==> src/rtl/fwd_hazard_ctrl_if.sv <==
// rtl/fwd_hazard_ctrl_if.sv - decode-side issue bus between decode and the forwarding/hazard controller
interface fwd_hazard_if #(
  parameter int REG_AW = 5
);
  logic              issueValid;
  logic [REG_AW-1:0] rs1;
  logic [REG_AW-1:0] rs2;
  logic              rs1Used;
  logic              rs2Used;
  logic [REG_AW-1:0] rd;
  logic              rdWrite;
  logic              divFlag;
  logic              muxSrc1;
  logic              muxSrc2;
  logic              mux2Src1;
  logic              mux2Src2;
  logic              stall;
  logic              issueAccept;
  logic              divBusy;

  // Decode side: presents the instruction, consumes selects and stall.
  modport master (
    output issueValid, rs1, rs2, rs1Used, rs2Used, rd, rdWrite, divFlag,
    input  muxSrc1, muxSrc2, mux2Src1, mux2Src2, stall, issueAccept, divBusy
  );

  // Controller side.
  modport slave (
    input  issueValid, rs1, rs2, rs1Used, rs2Used, rd, rdWrite, divFlag,
    output muxSrc1, muxSrc2, mux2Src1, mux2Src2, stall, issueAccept, divBusy
  );
endinterface

==> src/rtl/fwd_hazard_ctrl.sv <==
// rtl/fwd_hazard_ctrl.sv - operand forwarding selects, decode stall and divider sequencing for the FP ALU pipe
module fwd_hazard_ctrl #(
  parameter int REG_AW  = 5,
  parameter int DIV_LAT = 8
) (
  input logic         Clock,
  input logic         Reset_n,
  fwd_hazard_if.slave bus
);

  typedef enum logic {
    IDLE = 1'b0,
    DIV  = 1'b1
  } state_t;

  // A divide of latency 1 is just an ordinary single-cycle op.
  localparam logic       DIV_MULTI = (DIV_LAT > 1);
  localparam logic [7:0] DIV_LOAD  = 8'(DIV_LAT - 1);

  state_t            state;
  state_t            state_nxt;
  logic [7:0]        count;
  logic [7:0]        count_nxt;

  logic              ex_valid;
  logic              ex_wr;
  logic [REG_AW-1:0] ex_rd;
  logic              wb_valid;
  logic              wb_wr;
  logic [REG_AW-1:0] wb_rd;
  logic              wb2_valid;
  logic              wb2_wr;
  logic [REG_AW-1:0] wb2_rd;

  logic              ex_hit1;
  logic              ex_hit2;
  logic              wb_hit1;
  logic              wb_hit2;
  logic              wb2_hit1;
  logic              wb2_hit2;
  logic              read1;
  logic              read2;
  logic              div_busy;
  logic              stall_int;
  logic              accept;
  logic              advance;
  logic              div_start;

  // Source-vs-destination matches per stage; only valid writing slots count.
  always_comb begin
    ex_hit1  = ex_valid  & ex_wr  & (ex_rd  == bus.rs1);
    ex_hit2  = ex_valid  & ex_wr  & (ex_rd  == bus.rs2);
    wb_hit1  = wb_valid  & wb_wr  & (wb_rd  == bus.rs1);
    wb_hit2  = wb_valid  & wb_wr  & (wb_rd  == bus.rs2);
    wb2_hit1 = wb2_valid & wb2_wr & (wb2_rd == bus.rs1);
    wb2_hit2 = wb2_valid & wb2_wr & (wb2_rd == bus.rs2);
  end

  // Stall/accept and forwarding selects; the newest producer wins, EX forces a stall.
  always_comb begin
    read1     = bus.issueValid & bus.rs1Used;
    read2     = bus.issueValid & bus.rs2Used;
    div_busy  = (state == DIV) && (count != 8'd0);
    stall_int = bus.issueValid & (div_busy | (read1 & ex_hit1) | (read2 & ex_hit2));
    accept    = bus.issueValid & ~stall_int;
    advance   = (state == IDLE) || (count == 8'd0);
    div_start = accept & bus.divFlag & DIV_MULTI;

    bus.muxSrc1     = read1 & ~ex_hit1 & wb_hit1;
    bus.muxSrc2     = read2 & ~ex_hit2 & wb_hit2;
    bus.mux2Src1    = read1 & ~ex_hit1 & ~wb_hit1 & wb2_hit1;
    bus.mux2Src2    = read2 & ~ex_hit2 & ~wb_hit2 & wb2_hit2;
    bus.stall       = stall_int;
    bus.issueAccept = accept;
    bus.divBusy     = div_busy;
  end

  // Divider sequencer next state: count down while the divide sits in EX.
  always_comb begin
    state_nxt = state;
    count_nxt = count;
    case (state)
      IDLE: begin
        if (div_start) begin
          state_nxt = DIV;
          count_nxt = DIV_LOAD;
        end
      end
      DIV: begin
        if (count != 8'd0) begin
          count_nxt = count - 8'd1;
        end else if (div_start) begin
          // A back-to-back divide accepted in the final cycle restarts the count.
          count_nxt = DIV_LOAD;
        end else begin
          state_nxt = IDLE;
        end
      end
      default: begin
        state_nxt = IDLE;
        count_nxt = 8'd0;
      end
    endcase
  end

  // Divider sequencer state register.
  always_ff @(posedge Clock or negedge Reset_n) begin
    if (!Reset_n) begin
      state <= IDLE;
      count <= 8'd0;
    end else begin
      state <= state_nxt;
      count <= count_nxt;
    end
  end

  // Pipeline slot tracking; while a divide holds EX, WB drains to WB2 and refills with a bubble.
  always_ff @(posedge Clock or negedge Reset_n) begin
    if (!Reset_n) begin
      ex_valid  <= 1'b0;
      ex_wr     <= 1'b0;
      ex_rd     <= '0;
      wb_valid  <= 1'b0;
      wb_wr     <= 1'b0;
      wb_rd     <= '0;
      wb2_valid <= 1'b0;
      wb2_wr    <= 1'b0;
      wb2_rd    <= '0;
    end else begin
      wb2_valid <= wb_valid;
      wb2_wr    <= wb_wr;
      wb2_rd    <= wb_rd;
      if (advance) begin
        wb_valid <= ex_valid;
        wb_wr    <= ex_wr;
        wb_rd    <= ex_rd;
        ex_valid <= accept;
        ex_wr    <= accept & bus.rdWrite;
        ex_rd    <= bus.rd;
      end else begin
        wb_valid <= 1'b0;
        wb_wr    <= 1'b0;
      end
    end
  end

endmodule

==> src/flat_wrapper.sv <==
// flat-port wrapper written by rule: the top's interface ports become plain ports
module fwd_hazard_ctrl_flat 
#(
  parameter int REG_AW  = 5,
  parameter int DIV_LAT = 8
)
  (Clock, Reset_n, bus_issueValid, bus_rs1, bus_rs2, bus_rs1Used, bus_rs2Used, bus_rd, bus_rdWrite, bus_divFlag, bus_muxSrc1, bus_muxSrc2, bus_mux2Src1, bus_mux2Src2, bus_stall, bus_issueAccept, bus_divBusy);
  fwd_hazard_if #(.REG_AW(REG_AW)) bus_i ();
  input logic Clock;
  input logic Reset_n;
  input wire logic [$bits(bus_i.issueValid)-1:0] bus_issueValid;
  input wire logic [$bits(bus_i.rs1)-1:0] bus_rs1;
  input wire logic [$bits(bus_i.rs2)-1:0] bus_rs2;
  input wire logic [$bits(bus_i.rs1Used)-1:0] bus_rs1Used;
  input wire logic [$bits(bus_i.rs2Used)-1:0] bus_rs2Used;
  input wire logic [$bits(bus_i.rd)-1:0] bus_rd;
  input wire logic [$bits(bus_i.rdWrite)-1:0] bus_rdWrite;
  input wire logic [$bits(bus_i.divFlag)-1:0] bus_divFlag;
  output wire logic [$bits(bus_i.muxSrc1)-1:0] bus_muxSrc1;
  output wire logic [$bits(bus_i.muxSrc2)-1:0] bus_muxSrc2;
  output wire logic [$bits(bus_i.mux2Src1)-1:0] bus_mux2Src1;
  output wire logic [$bits(bus_i.mux2Src2)-1:0] bus_mux2Src2;
  output wire logic [$bits(bus_i.stall)-1:0] bus_stall;
  output wire logic [$bits(bus_i.issueAccept)-1:0] bus_issueAccept;
  output wire logic [$bits(bus_i.divBusy)-1:0] bus_divBusy;
  assign bus_i.issueValid = bus_issueValid;
  assign bus_i.rs1 = bus_rs1;
  assign bus_i.rs2 = bus_rs2;
  assign bus_i.rs1Used = bus_rs1Used;
  assign bus_i.rs2Used = bus_rs2Used;
  assign bus_i.rd = bus_rd;
  assign bus_i.rdWrite = bus_rdWrite;
  assign bus_i.divFlag = bus_divFlag;
  assign bus_muxSrc1 = bus_i.muxSrc1;
  assign bus_muxSrc2 = bus_i.muxSrc2;
  assign bus_mux2Src1 = bus_i.mux2Src1;
  assign bus_mux2Src2 = bus_i.mux2Src2;
  assign bus_stall = bus_i.stall;
  assign bus_issueAccept = bus_i.issueAccept;
  assign bus_divBusy = bus_i.divBusy;
  fwd_hazard_ctrl #(.REG_AW(REG_AW), .DIV_LAT(DIV_LAT)) u_core (.Clock(Clock), .Reset_n(Reset_n), .bus(bus_i));
endmodule
==> config.mk <==
export PLATFORM = ihp-sg13g2
export DESIGN_NAME = fwd_hazard_ctrl_flat
export DESIGN_NICKNAME = d
export VERILOG_FILES = /design/src/rtl/fwd_hazard_ctrl_if.sv /design/src/rtl/fwd_hazard_ctrl.sv /design/src/flat_wrapper.sv
export SDC_FILE = /design/constraint.sdc
export NUM_CORES = 1
export LEC_CHECK = 0
export BUFFER_PORTS_ARGS = -buffer_cell sg13g2_buf_2
export CORE_MARGIN = 20
export CORE_UTILIZATION = 56
export DETAILED_ROUTE_END_ITERATION = 10
export PLACE_DENSITY = 0.91
export SLEW_MARGIN = 30
export SYNTH_ARGS = -nofsm -noshare
export SYNTH_HDL_FRONTEND = slang
export SYNTH_SLANG_ARGS = --single-unit
==> constraint.sdc <==
create_clock -name Clock -period 1.5 [get_ports Clock]
set_input_delay 0 -clock Clock [delete_from_list [all_inputs] [get_ports Clock]]
set_output_delay 0 -clock Clock [all_outputs]
set_load 0.05 [all_outputs]
==> results by stage, run 1 <==
Clock network:
- The deepest clock path buffer count is 2.
- Clock tree synthesis selected as its root buffer the cell sg13g2_buf_4.
- In this run the number of H-tree levels came out at 3.
- The total number of clock tree sinks is 30.
- Counting the buffers created by CTS gives 9.
- The TritonCTS clock tree is done.
- The clock-pin transition on the worst setup and hold timing paths is 0.03 ns.
- The clock latency on the worst-skew pair is 0.22 ns.

Cells and area:
- Compared with the post-synthesis result, the final layout area differs by 21.8%.
- Excluding fillers, the count of instances in the completed layout stands at 213.
- The antenna diode count is 0.
- Measured on the finished design, the core utilization comes to 0.720.
- The net count of the finished layout is 235.
- The fraction of layout cells with a size suffix above 1 is 0.183.

Route:
- The detailed router finished its first iteration with 110 violations.
- The first detailed-routing pass took 4 iterations.
- The vias per cell is 6.27.
- The wire length on Metal2 is 3.03 mm.
- The length of routed Metal3 wiring is 2.23 mm.
- Dividing the detail-routed wire length by the instance count gives 25.3 um.
- The antenna violation net count after detailed routing is 0.
- For this block, the routed nets add up to 5.38 mm of wire.
- The final route contains 1,336 vias.
- The amount of wire on Metal4 after detailed routing is 117 um.
- After detailed routing, the number of remaining DRC violations is 0.

Pwr:
- The design internal power is 0.00132 W.
- For this design the total switching power over the nets is 0.000235 W.
- The clock power share is 0.264.
- Of the total power, the share spent switching nets is 0.151.
- The power density relative to cell area is 448 nW/um2.
- Of the total power, combinational logic draws 0.061.
- Of the total power, registers draw 0.675.
- The maximum VDD drop is 0.00169 V.
- The leakage power total is 111 nW.
- The overall power is 0.00156 W.

STA:
- The number of max-fanout violations in the final report is 0.
- For the pin with the worst max-slew slack, the measured transition is 0.336 ns.
- The final period utilization is 0.915.
- For the finished layout, the period the worst path requires is 1.37 ns.
- The total negative slack for setup checks is 0 ns.
- The maximum clock frequency is 729 MHz.
- For the final database, setup skew stands at 0.00628 ns.
- Setup violations remaining at the end of the flow were counted as 0.
- The relative slew slack is 0.866.
- Setup repair after global routing left no endpoint under its margin.
- The number of max-slew violations in the final report came to 0.
- The number of hold violations in the final report came to 0.

GRT:
- The remaining global-route overflow is 0.
- The number of antenna violations at the first check in global routing was 0.
- The global-route wire length before repair is 8.33 mm.
- Entering global routing, the biggest net connects 9 pins.
- The total routing usage reported by global routing is 0.0630.
- The via count of the first global-routing pass was 1,323.

Synth:
- The number of nets in the synthesized netlist is 179.
- Synthesis inferred 30 register bits.
- The count of synthesis-stage warnings from yosys is 1.
- Of the synthesized area, sequential elements account for 0.515.
- After synthesis, the netlist uses 25 different library cells.
- The post-synthesis area per instance is 18.2 um2.
- Summing every instance area after synthesis gives 2860 um2.
- The post-synthesis cell count is 157.

Worst setup path:
- Along the worst path, the maximum fanout reaches 5.
- The startpoint identified for the worst register-to-register timing path is u_core.count[2].
- For flop-to-flop paths, the worst setup slack is 0.18 ns.
- The endpoint class of the critical path is a primary output.
- The most critical setup path has its startpoint at u_core.count[2].
- The critical path data arrival time is 1.37 ns.
- The required time at the worst-slack endpoint is 1.50 ns.
- STA classifies the critical path startpoint as a register.
- The critical path in this run is classified as register to primary output.

Die:
- The flow inserted 0 tap cells.
- The die covers 12,400 um2.
- The core region is 4830 um2.
- The initial utilization of the core area, before any placement, comes to 0.591.
- From left edge to right edge, the die measures 111 um.
- In this run the vertical extent of the chip is 111 um.
- The count of pins on the block boundary is 29.
- The row count is 18.

Place:
- The count of buffers from port buffering is 28.
- The HPWL reported at the end of detailed placement is 4.15 mm.
- Counting tap cells, the placed design contains a total of 191 instances.
- Routability-driven placement finished with a final weighted congestion of 0.515.

Run:
- The number of max-cap violations is 0.

Run status:
- The flow ran to the end, and the final reports show no timing, DRC or antenna violations.

Hold path:
- The startpoint identified for the worst hold timing path is u_core.wb_wr.
- The worst hold path belongs to the class register to register.
power groups by stage:
stage	clock (W)	sequential (W)	combinational [W]
2_1_floorplan	0	0.00106	0.0000278
3_3_place_gp	0	0.00106	0.0000730
3_5_place_dp	0	0.00106	0.0000766
4_1_cts	0.000422	0.00105	0.0000942
5_1_grt	0.000452	0.00105	0.000103
6_report	0.000411	0.00105	0.0000956
stage by stage:
step                setup slack [ns]  cell area, um2  hold slack, ns
detailed placement             0.196            3150           0.192
finish                         0.128            3480           0.206
global route                  0.0334            3480           0.207
global placement               0.276            3150           0.175
CTS                            0.112            3470           0.204
floorplan                      0.274            2860          0.0970
what timing repair did:
action	4_1_cts	5_1_grt
hold endpoints to repair	10	0
setup buffers	0	0
endpoints found under the setup margin	0	1
resized for setup	0	1
hold buffers	11	0
cells in the mapped netlist:
library cell / n / area share
sg13g2_buf_2: 1 / 0.0032
sg13g2_a21o_1: 3 / 0.013
sg13g2_o21ai_1: 10 / 0.032
sg13g2_a22oi_1: 3 / 0.011
sg13g2_nor3_1: 3 / 0.0095
sg13g2_a21oi_1: 2 / 0.0064
sg13g2_xor2_1: 17 / 0.086
sg13g2_a221oi_1: 2 / 0.010
sg13g2_buf_4: 1 / 0.0051
sg13g2_mux2_1: 8 / 0.051
sg13g2_and2_1: 4 / 0.013
sg13g2_inv_1: 7 / 0.013
sg13g2_nor2b_1: 3 / 0.0095
sg13g2_xnor2_1: 13 / 0.066
sg13g2_nor4_1: 5 / 0.019
sg13g2_nand2b_1: 1 / 0.0032
sg13g2_or4_1: 2 / 0.010
sg13g2_and4_1: 1 / 0.0051
sg13g2_or2_1: 1 / 0.0032
sg13g2_dfrbpq_1: 30 / 0.51
sg13g2_nand2_1: 15 / 0.038
sg13g2_buf_1: 1 / 0.0025
sg13g2_nand3_1: 9 / 0.029
sg13g2_nand4_1: 6 / 0.023
sg13g2_nor2_1: 9 / 0.023
worst max-delay path, stage by stage (launching register included):
cell	delay, ns
sg13g2_dfrbpq_1	0.20
sg13g2_or4_1	0.28
sg13g2_o21ai_1	0.17
sg13g2_nand3_1	0.23
sg13g2_and2_1	0.14
sg13g2_buf_2	0.13
sequential cells by signal, indices dropped and copies added, names as in the netlist:
register / count
u_core.wb_valid: 1
u_core.ex_valid: 1
u_core.wb_wr: 1
u_core.ex_rd: 5
u_core.wb2_wr: 1
u_core.wb2_rd: 5
u_core.wb2_valid: 1
u_core.count: 8
u_core.state: 1
u_core.wb_rd: 5
u_core.ex_wr: 1
placed cells by master, fill, tap and decap left out:
cell	synthesis	routed
sg13g2_xnor2_1	13	13
sg13g2_or2_1	1	1
sg13g2_dfrbpq_1	30	30
sg13g2_nor2b_1	3	3
sg13g2_o21ai_1	10	10
sg13g2_nand2_1	15	15
sg13g2_buf_1	1	8
sg13g2_a221oi_1	2	2
sg13g2_nor3_1	3	3
sg13g2_inv_1	7	9
sg13g2_a21o_1	3	3
sg13g2_and4_1	1	1
sg13g2_nand3_1	9	9
sg13g2_xor2_1	17	17
sg13g2_or4_1	2	2
sg13g2_a22oi_1	3	3
sg13g2_mux2_1	8	8
sg13g2_nand4_1	6	6
sg13g2_nor4_1	5	4
sg13g2_nand2b_1	1	1
sg13g2_buf_2	1	29
sg13g2_nor4_2	0	1
sg13g2_a21oi_1	2	2
sg13g2_nor2_1	9	9
sg13g2_dlygate4sd3_1	0	11
sg13g2_buf_4	1	9
sg13g2_and2_1	4	4
metal layers:
metal | global-route usage | vias up | part of all wire
Metal1 | - | 680 | -
Metal4 | 0 | 0 | 0.022
Metal5 | 0 | - | 0
Metal2 | 0.166 | 627 | 0.56
Metal3 | 0.0951 | 29 | 0.41
final timing paths:
check                      cells after the start              end
max                                            5        bus_stall
min                                            0    u_core.wb2_wr
max reg2reg                                    5  u_core.wb_rd[1]
min reg2reg                                    0    u_core.wb2_wr
max in group asynchronous                      3  u_core.count[1]
min in group asynchronous                      2  u_core.ex_rd[2]
area by class of cell:
cell class | count | area, um2
sequential | 30 | 1470
fill | 200 | 1360
multi-input combinational | 117 | 1330
timing repair buffer | 48 | 501
clock buffer | 9 | 131
inverter | 7 | 38.1
clock inverter | 2 | 10.9
cells by family after synthesis:
kind of cell              Yosys count  share of synthesized area
xor gates and xnor gates           30                      0.152
and+or+nand+nor                    59                      0.185
DFF                                30                      0.515
buffers and inverters              10                     0.0241
muxes                               8                     0.0508
AOI/OAI and AO/OA                  20                     0.0730
Note: power is estimated with default switching activity, not from simulation.
==> run 2: changes to the inputs <==
--- a/config.mk
+++ b/config.mk
@@ -5,7 +5,7 @@
 export SDC_FILE = /design/constraint.sdc
 export NUM_CORES = 1
 export LEC_CHECK = 0
-export BUFFER_PORTS_ARGS = -buffer_cell sg13g2_buf_2
+export BUFFER_PORTS_ARGS = -buffer_cell sg13g2_buf_1
 export CORE_MARGIN = 20
 export CORE_UTILIZATION = 56
 export DETAILED_ROUTE_END_ITERATION = 10
==> run 2 against run 1 <==
Compared with the run above:
- core utilization fell by 1.9 points
- worst setup slack worse by 0.038 ns
- critical path type unchanged
- hold slack lost 0.20 ns
- global-route usage about the same
- fmax decreased by 2.7%
- clock skew is 0.0040 ns lower
- sequential share of layout area rose by 1.2 points
- clock power is 1% lower
- via count down 1.2%
- routed wire length is 1.7% lower
==> results by stage, run 2 (same netlist as run 1, synthesis figures left out) <==
Die:
- The area of the placeable core is 4830 um2.
- The die covers 12,400 um2.
- The row count is 18.
- In this run the horizontal extent of the chip is 111 um.
- The die outline height is 111 um.
- The starting density of the core is 0.591.
- The number of tap cells inserted is 0.
- The count of pins on the block boundary is 29.

Cells and area:
- The repair_antennas step left the layout with diodes totalling 0.
- The final core area utilization is 0.700.
- The number of flip-flops under the largest register name is 8.
- In the final design database the tool counted 235 nets.
- Ranked by flip-flop count, first place goes to u_core.count.
- Leaving out fill and tap cells, the most frequent cell in the layout is sg13g2_buf_1.
- The area added between synthesis and finish is 18.6%.
- The library cells used most frequently in the layout, excluding fill and tap cells, are sg13g2_buf_1 (39), sg13g2_dfrbpq_1 (30), sg13g2_xor2_1 (17).
- The fill cell total of the finished layout is 218.
- Of the cells placed in the final design, the portion with a size suffix greater than 1 is 0.0610.

STA:
- The total negative slack for setup checks is 0 ns.
- Derived from the worst setup path, the maximum achievable clock frequency is 709 MHz.
- Setup repair after global routing could not meet its margin everywhere.
- The final period utilization is 0.940.
- The total of endpoints with negative setup slack in the final report is 0.
- The number of max-slew violations in the final report is 0.
- The number of hold violations in the final report was 0.
- Final hold analysis gives a worst-case slack of 0.00690 ns.
- The relative slew slack is 0.864.
- For the final database, setup skew stands at 0.00230 ns.
- The measured slew at the worst slew-check pin is 0.341 ns.
- The number of max-fanout violations in the final report came to 0.
- The final worst setup slack is 0.0899 ns.
- The minimum period implied by the final worst setup slack is 1.41 ns.

GRT:
- In the global route stage, Metal4 resource usage came out at 0.00157.
- The via count of the first global-routing pass is 1,287.
- The global-route Metal3 utilization is 0.0960.
- In this run the most used layer during global routing was Metal2.
- The global routing usage on Metal2 is 0.165.
- The number of antenna violations at the first check in global routing was 0.
- For this run, the total global-route usage over all layers was measured as 0.0634.
- After global routing the overflow that remains totals 0.
- The largest net degree at the start of global routing is 9.
- The global-route wire length before repair is 8.41 mm.

Worst setup path:
- STA classifies the critical path startpoint as a register.
- The required time at the worst-slack endpoint is 1.50 ns.
- The category of the most critical setup path is register to primary output.
- Along the worst path, the maximum fanout reaches 5.
- STA classifies the critical path endpoint as a primary output.
- Measured in cells, the most critical reg-to-reg path has a length of 6.
- Data on the critical path arrives at its endpoint at 1.41 ns.

Pwr:
- The maximum VDD drop is 0.00277 V.
- The relative contribution of sequential cells to total power is 0.683.
- The leakage power total is 111 nW.
- Internal power comes to 0.00131 W.
- The power density relative to cell area is 454 nW/um2.
- The share of total power dissipated in the clock network is 0.263.
- The net switching power figure is 0.000229 W.
- The combinational fraction of design power is 0.054.
- Of the total power, the share spent switching nets is 0.149.

Clock network:
- The number of buffers inserted during clock tree synthesis is 9.
- After clock tree synthesis, the clock-pin slew on the worst setup and hold paths is 0.04 ns.
- The count of H-tree levels built during CTS is 3.
- The total number of clock tree sinks is 30.
- The root cell of the clock tree is sg13g2_buf_4.
- The clock latency on the worst-skew pair is 0.22 ns.
- In this run the deepest clock path goes through 2 buffers.
- TritonCTS built the clock tree.

Route:
- Wires add up to 5.29 mm.
- The routed length per placed instance is 24.8 um.
- The number of vias after detailed routing is 1,320.
- Once detail routing completed, the nets flagged for antenna violations numbered 0.
- The vias per cell is 6.20.
- After detailed routing, the number of remaining DRC violations is 0.
- The number of iterations in the first detailed-routing pass is 5.
- The number of DRC markers after the initial detailed-route iteration is 119.

Run status:
- The run finished with clean final reports.

Place:
- The placement-stage worst setup slack is 0.226 ns.
- The final weighted congestion in routability-driven placement is 0.525.
- The count of buffers from port buffering is 28.
- Once detailed placement completed, the half-perimeter wirelength came to 4.17 mm.

Hold path:
- The worst hold path passes through 3 cells.
- The worst min-delay path category is input pin to register.

Run:
- Across the run, the number of max-cap violations was 0.
## run 2: cell types whose count changed in the layout (fill, tap and decap cells not counted)
cell and delta:
sg13g2_buf_1 +31, sg13g2_buf_2 -26, sg13g2_dlygate4sd3_1 -5
## run 2: worst max-delay path: stages (launching register included)
cell and delay, ns:
sg13g2_dfrbpq_1 0.21, sg13g2_or4_1 0.28, sg13g2_o21ai_1 0.20, sg13g2_nand3_1 0.22, sg13g2_and2_1 0.13, sg13g2_buf_2 0.14
## run 2: layout make-up
class                      instances  area (um2)  share of cell area
sequential                        30        1470               0.434
timing repair buffer              48         408               0.121
inverter                           7        38.1              0.0113
multi-input combinational        117        1330               0.392
clock inverter                     2        10.9             0.00322
clock buffer                       9         131              0.0386
## run 2: path summary, 6_finish.rpt
check / start / endpoint / slack, ns
max: u_core.count[2] / bus_stall / 0.09
min: bus_divFlag / u_core.count[0] / 0.007
max reg2reg: u_core.count[2] / u_core.wb_rd[3] / 0.19
min reg2reg: u_core.wb_wr / u_core.wb2_wr / 0.20
max in group asynchronous: Reset_n / u_core.wb2_rd[0] / 0.94
min in group asynchronous: Reset_n / u_core.count[2] / 0.10
## run 2: metrics by stage
| step | instances | total power, W | area, um2 |
|---|---|---|---|
| floorplan | 157 | 0.00109 | 2860 |
| global placement | 193 | 0.00113 | 3110 |
| detailed placement | 193 | 0.00113 | 3110 |
| CTS | 210 | 0.00155 | 3350 |
| global route | 213 | 0.00159 | 3390 |
| finish | 213 | 0.00154 | 3390 |
## run 2: repair_timing
item,in CTS,in global routing
hold endpoints to repair,6,0
setup buffers,0,3
setup endpoints to repair,0,2
resized for setup,0,3
hold buffers,6,0
## run 2: power groups by stage
stage | combinational [W] | clock (W) | sequential [W]
4_1_cts | 0.0000806 | 0.000414 | 0.00105
3_3_place_gp | 0.0000673 | 0 | 0.00106
6_report | 0.0000825 | 0.000405 | 0.00105
5_1_grt | 0.0000895 | 0.000447 | 0.00105
3_5_place_dp | 0.0000709 | 0 | 0.00106
2_1_floorplan | 0.0000278 | 0 | 0.00106
## run 2: layer usage
layer   vias up  wire, um  part of all wire
Metal1      687         -                 -
Metal2      591      2910              0.55
Metal3       42      2220              0.42
Metal4        0       158             0.030
Metal5        -         0                 0
==> run 3: changes to the inputs <==
--- a/config.mk
+++ b/config.mk
@@ -10,6 +10,7 @@
 export CORE_UTILIZATION = 56
 export DETAILED_ROUTE_END_ITERATION = 10
 export PLACE_DENSITY = 0.91
+export SETUP_SLACK_MARGIN = 0.2
 export SLEW_MARGIN = 30
 export SYNTH_ARGS = -nofsm -noshare
 export SYNTH_HDL_FRONTEND = slang
==> constraint.sdc (replaced) <==
create_clock -name Clock -period 1.47 [get_ports Clock]
set_input_delay 0.0735 -clock Clock [delete_from_list [all_inputs] [get_ports Clock]]
set_output_delay 0.0735 -clock Clock [all_outputs]
set_load 0.05 [all_outputs]
==> run 3 against run 2 <==
Compared with the run above:
- routed wire length is 20% higher
- critical path depth is the same
- sequential power about the same
- non-clock buffer count rose by 7
- highest routed layer unchanged
- first-iteration DRC count increased by 13%
- via count rose by 8.8%
- register-to-register slack improved by 0.06 ns
- die area is the same
- final area rose by 5.6%
- hold slack improved by 0.038 ns
==> results by stage, run 3 (same netlist as run 1, synthesis figures left out) <==
Cells and area:
- The register bank with the most flops is u_core.count.
- The antenna diode count is 0.
- After filler insertion, the fill cell instance count of the layout stands at 205.
- Relative to the synthesized area, the layout overhead comes to 25.2%.
- The fraction of layout cells with a size suffix above 1 is 0.195.
- Summing all multi-input logic gate instances after layout gives 1400 um2.
- The number of standard cells in the layout, taps in and fillers out is 220.
- The area taken by flip-flops and latches is 1490 um2.
- The number of nets in the final layout is 242.
- In the layout the commonest cells are sg13g2_buf_1 (43), sg13g2_dfrbpq_1 (20), sg13g2_xor2_1 (17).
- The register with the most flip-flops in the layout has 8 of them.
- The most common cell after layout, fill and taps aside is sg13g2_buf_1.

GRT:
- The global-route wire length before repair is 8.94 mm.
- The total routing usage reported by global routing is 0.0683.
- The largest net degree at the start of global routing is 9.
- Summed over all layers, the global routing overflow is 0.
- The number of antenna violations at the first check in global routing is 0.
- The via count of the first global-routing pass is 1,335.

Route:
- The wire length on Metal2 is 3.41 mm.
- The number of DRC markers after the initial detailed-route iteration is 135.
- Before antenna repair, the detailed router went through 4 iterations.
- The detailed-route DRC error count is 0.
- The length of routed Metal3 wiring is 2.52 mm.
- Once detail routing completed, the nets flagged for antenna violations numbered 0.
- The routed length per placed instance is 28.8 um.
- Signal routing reaches up to Metal4.
- The amount of wire on Metal4 after detailed routing is 391 um.
- Dividing the detail-routed via count by the number of cells gives 6.53.
- The number of vias after detailed routing is 1,436.
- The routed design has 6.33 mm of wire.

Die:
- From bottom edge to top edge, the die measures 111 um.
- In this run the standard cell core region covers 4830 um2.
- The chip width is 111 um.
- The number of tap cells inserted is 0.
- 29 I/O pins were placed.
- The floorplan has 18 rows.
- The starting density of the core is 0.591.
- The die covers 12,400 um2.

Place:
- The HPWL reported at the end of detailed placement is 4.31 mm.
- The final weighted congestion in routability-driven placement is 0.518.
- In this run, placement finished with an instance count of 192.
- In this run the tool buffered the top-level ports with 28 buffer cells.

STA:
- The relative slew slack is 0.910.
- The number of max-fanout violations in the final report is 0.
- The number of max-slew violations in the final report is 0.
- The total negative slack for setup checks is 0 ns.
- The number of hold violations in the final report was 0.
- For the final database, setup skew stands at 0.00705 ns.
- Setup repair after global routing could not meet its margin everywhere.
- The measured slew at the worst slew-check pin is 0.225 ns.
- Setup violations remaining at the end of the flow were counted as 0.
- The final period utilization is 0.901.
- The maximum clock frequency is 755 MHz.
- The minimum period implied by the final worst setup slack is 1.32 ns.

Clock network:
- The TritonCTS clock tree is done.
- The clock reaches the later pin of the worst-skew pair after 0.22 ns.
- The count of H-tree levels built during CTS is 3.
- After clock tree synthesis, the clock-pin slew on the worst setup and hold paths is 0.04 ns.
- TritonCTS created 9 clock buffers.
- The clock drives 30 sinks.
- The number of hold buffers added after CTS is 0.
- The deepest clock path buffer count is 2.
- The tree is rooted in a sg13g2_buf_4.

Pwr:
- The maximum VDD drop is 0.00248 V.
- The overall power is 0.00159 W.
- The power density relative to cell area is 445 nW/um2.
- In this run the static leakage power is 101 nW.

Worst setup path:
- The launching element type of the critical path is a register.
- The cell with the largest stage delay on the worst path is sg13g2_nand3_1.
- Walking the worst path, the cells encountered are or4_1 > o21ai_1 > nand3_1 > and2_2 > buf_8.
- The slack of the worst reg-to-reg path is 0.25 ns.
- The most critical setup path has its endpoint at bus_stall.
- Measured in cells, the most critical reg-to-reg path has a length of 8.
- STA puts the critical path data arrival time at 1.25 ns.
- The launch point of the critical path is u_core.count[1].
- STA classifies the critical path endpoint as a primary output.
- By startpoint and endpoint, the worst setup path is classified as register to primary output.
- The startpoint identified for the worst register-to-register timing path is u_core.count[1].
- Data on the critical path is required at its endpoint by 1.40 ns.
- For this run, the slowest stage of the critical path takes 0.23 ns.
- The endpoint of the worst-slack reg-to-reg timing path is u_core.wb_rd[3].
- The largest driver fanout on the critical path is 4.

Hold path:
- The worst hold path belongs to the class input pin to register.

Run status:
- The flow ran to the end, and the final reports show no timing, DRC or antenna violations.

Run:
- The number of max-cap violations is 0.
-- run 3: cell types whose count changed in the layout (fill, tap and decap cells not counted), sizes merged --
cell,previous run,this run
buf,51,64
dlygate4sd3,6,0
-- run 3: routing by layer --
layer,global-route usage,up-vias
Metal1,-,694
Metal2,0.180,661
Metal3,0.103,81
Metal4,0.00118,0
Metal5,0,-
-- run 3: worst min path at each step --
stage                    start               end  slack, ns  cells after the start
5_1_grt              bus_rd[2]   u_core.ex_rd[2]       0.02                      2
2_1_floorplan          Reset_n   u_core.count[0]       0.17                      0
6_report             bus_rd[2]   u_core.ex_rd[2]       0.04                      2
3_3_place_gp   u_core.wb_valid  u_core.wb2_valid       0.20                      0
3_5_place_dp      u_core.wb_wr     u_core.wb2_wr       0.20                      0
4_1_cts            bus_rdWrite      u_core.ex_wr       0.02                      3
-- run 3: timing repair --
| action | in CTS | in global routing |
|---|---|---|
| setup buffers | 8 | 9 |
| setup endpoints to repair | 17 | 13 |
| pin swaps | 4 | 12 |
| gates resized for setup | 11 | 31 |
-- run 3: stage by stage --
stage / cell area [um2] / hold WS [ns] / worst slack [ns] / util
floorplan: 2860 / 0.171 / 0.232 / -
global placement: 3110 / 0.195 / 0.188 / 0.643
detailed placement: 3110 / 0.196 / 0.143 / 0.643
CTS: 3350 / 0.0240 / 0.152 / 0.694
global route: 3570 / 0.0198 / 0.0761 / 0.739
finish: 3570 / 0.0448 / 0.146 / 0.739
-- run 3: final cells by class --
| class | instances | share of cell area |
|---|---|---|
| Clock buffer | 9 | 0.0365 |
| Clock inverter | 2 | 0.00305 |
| Sequential cell | 30 | 0.416 |
| Timing Repair Buffer | 55 | 0.142 |
| Multi-Input combinational cell | 117 | 0.391 |
| Inverter | 7 | 0.0112 |
-- run 3: critical path, delay by kind of cell, from the launching register on --
kind | cells | cell delay (ns)
and+or+nand+nor | 3 | 0.61
DFF | 1 | 0.20
AOI/OAI and AO/OA | 1 | 0.14
buffers and inverters | 1 | 0.09
-- run 3: where the power goes --
group	internal (W)	switching (W)
Sequential	0.00107	0
Combinational	0.0000322	0.0000520
Clock	0.000228	0.000206
Total	0.00133	0.000258
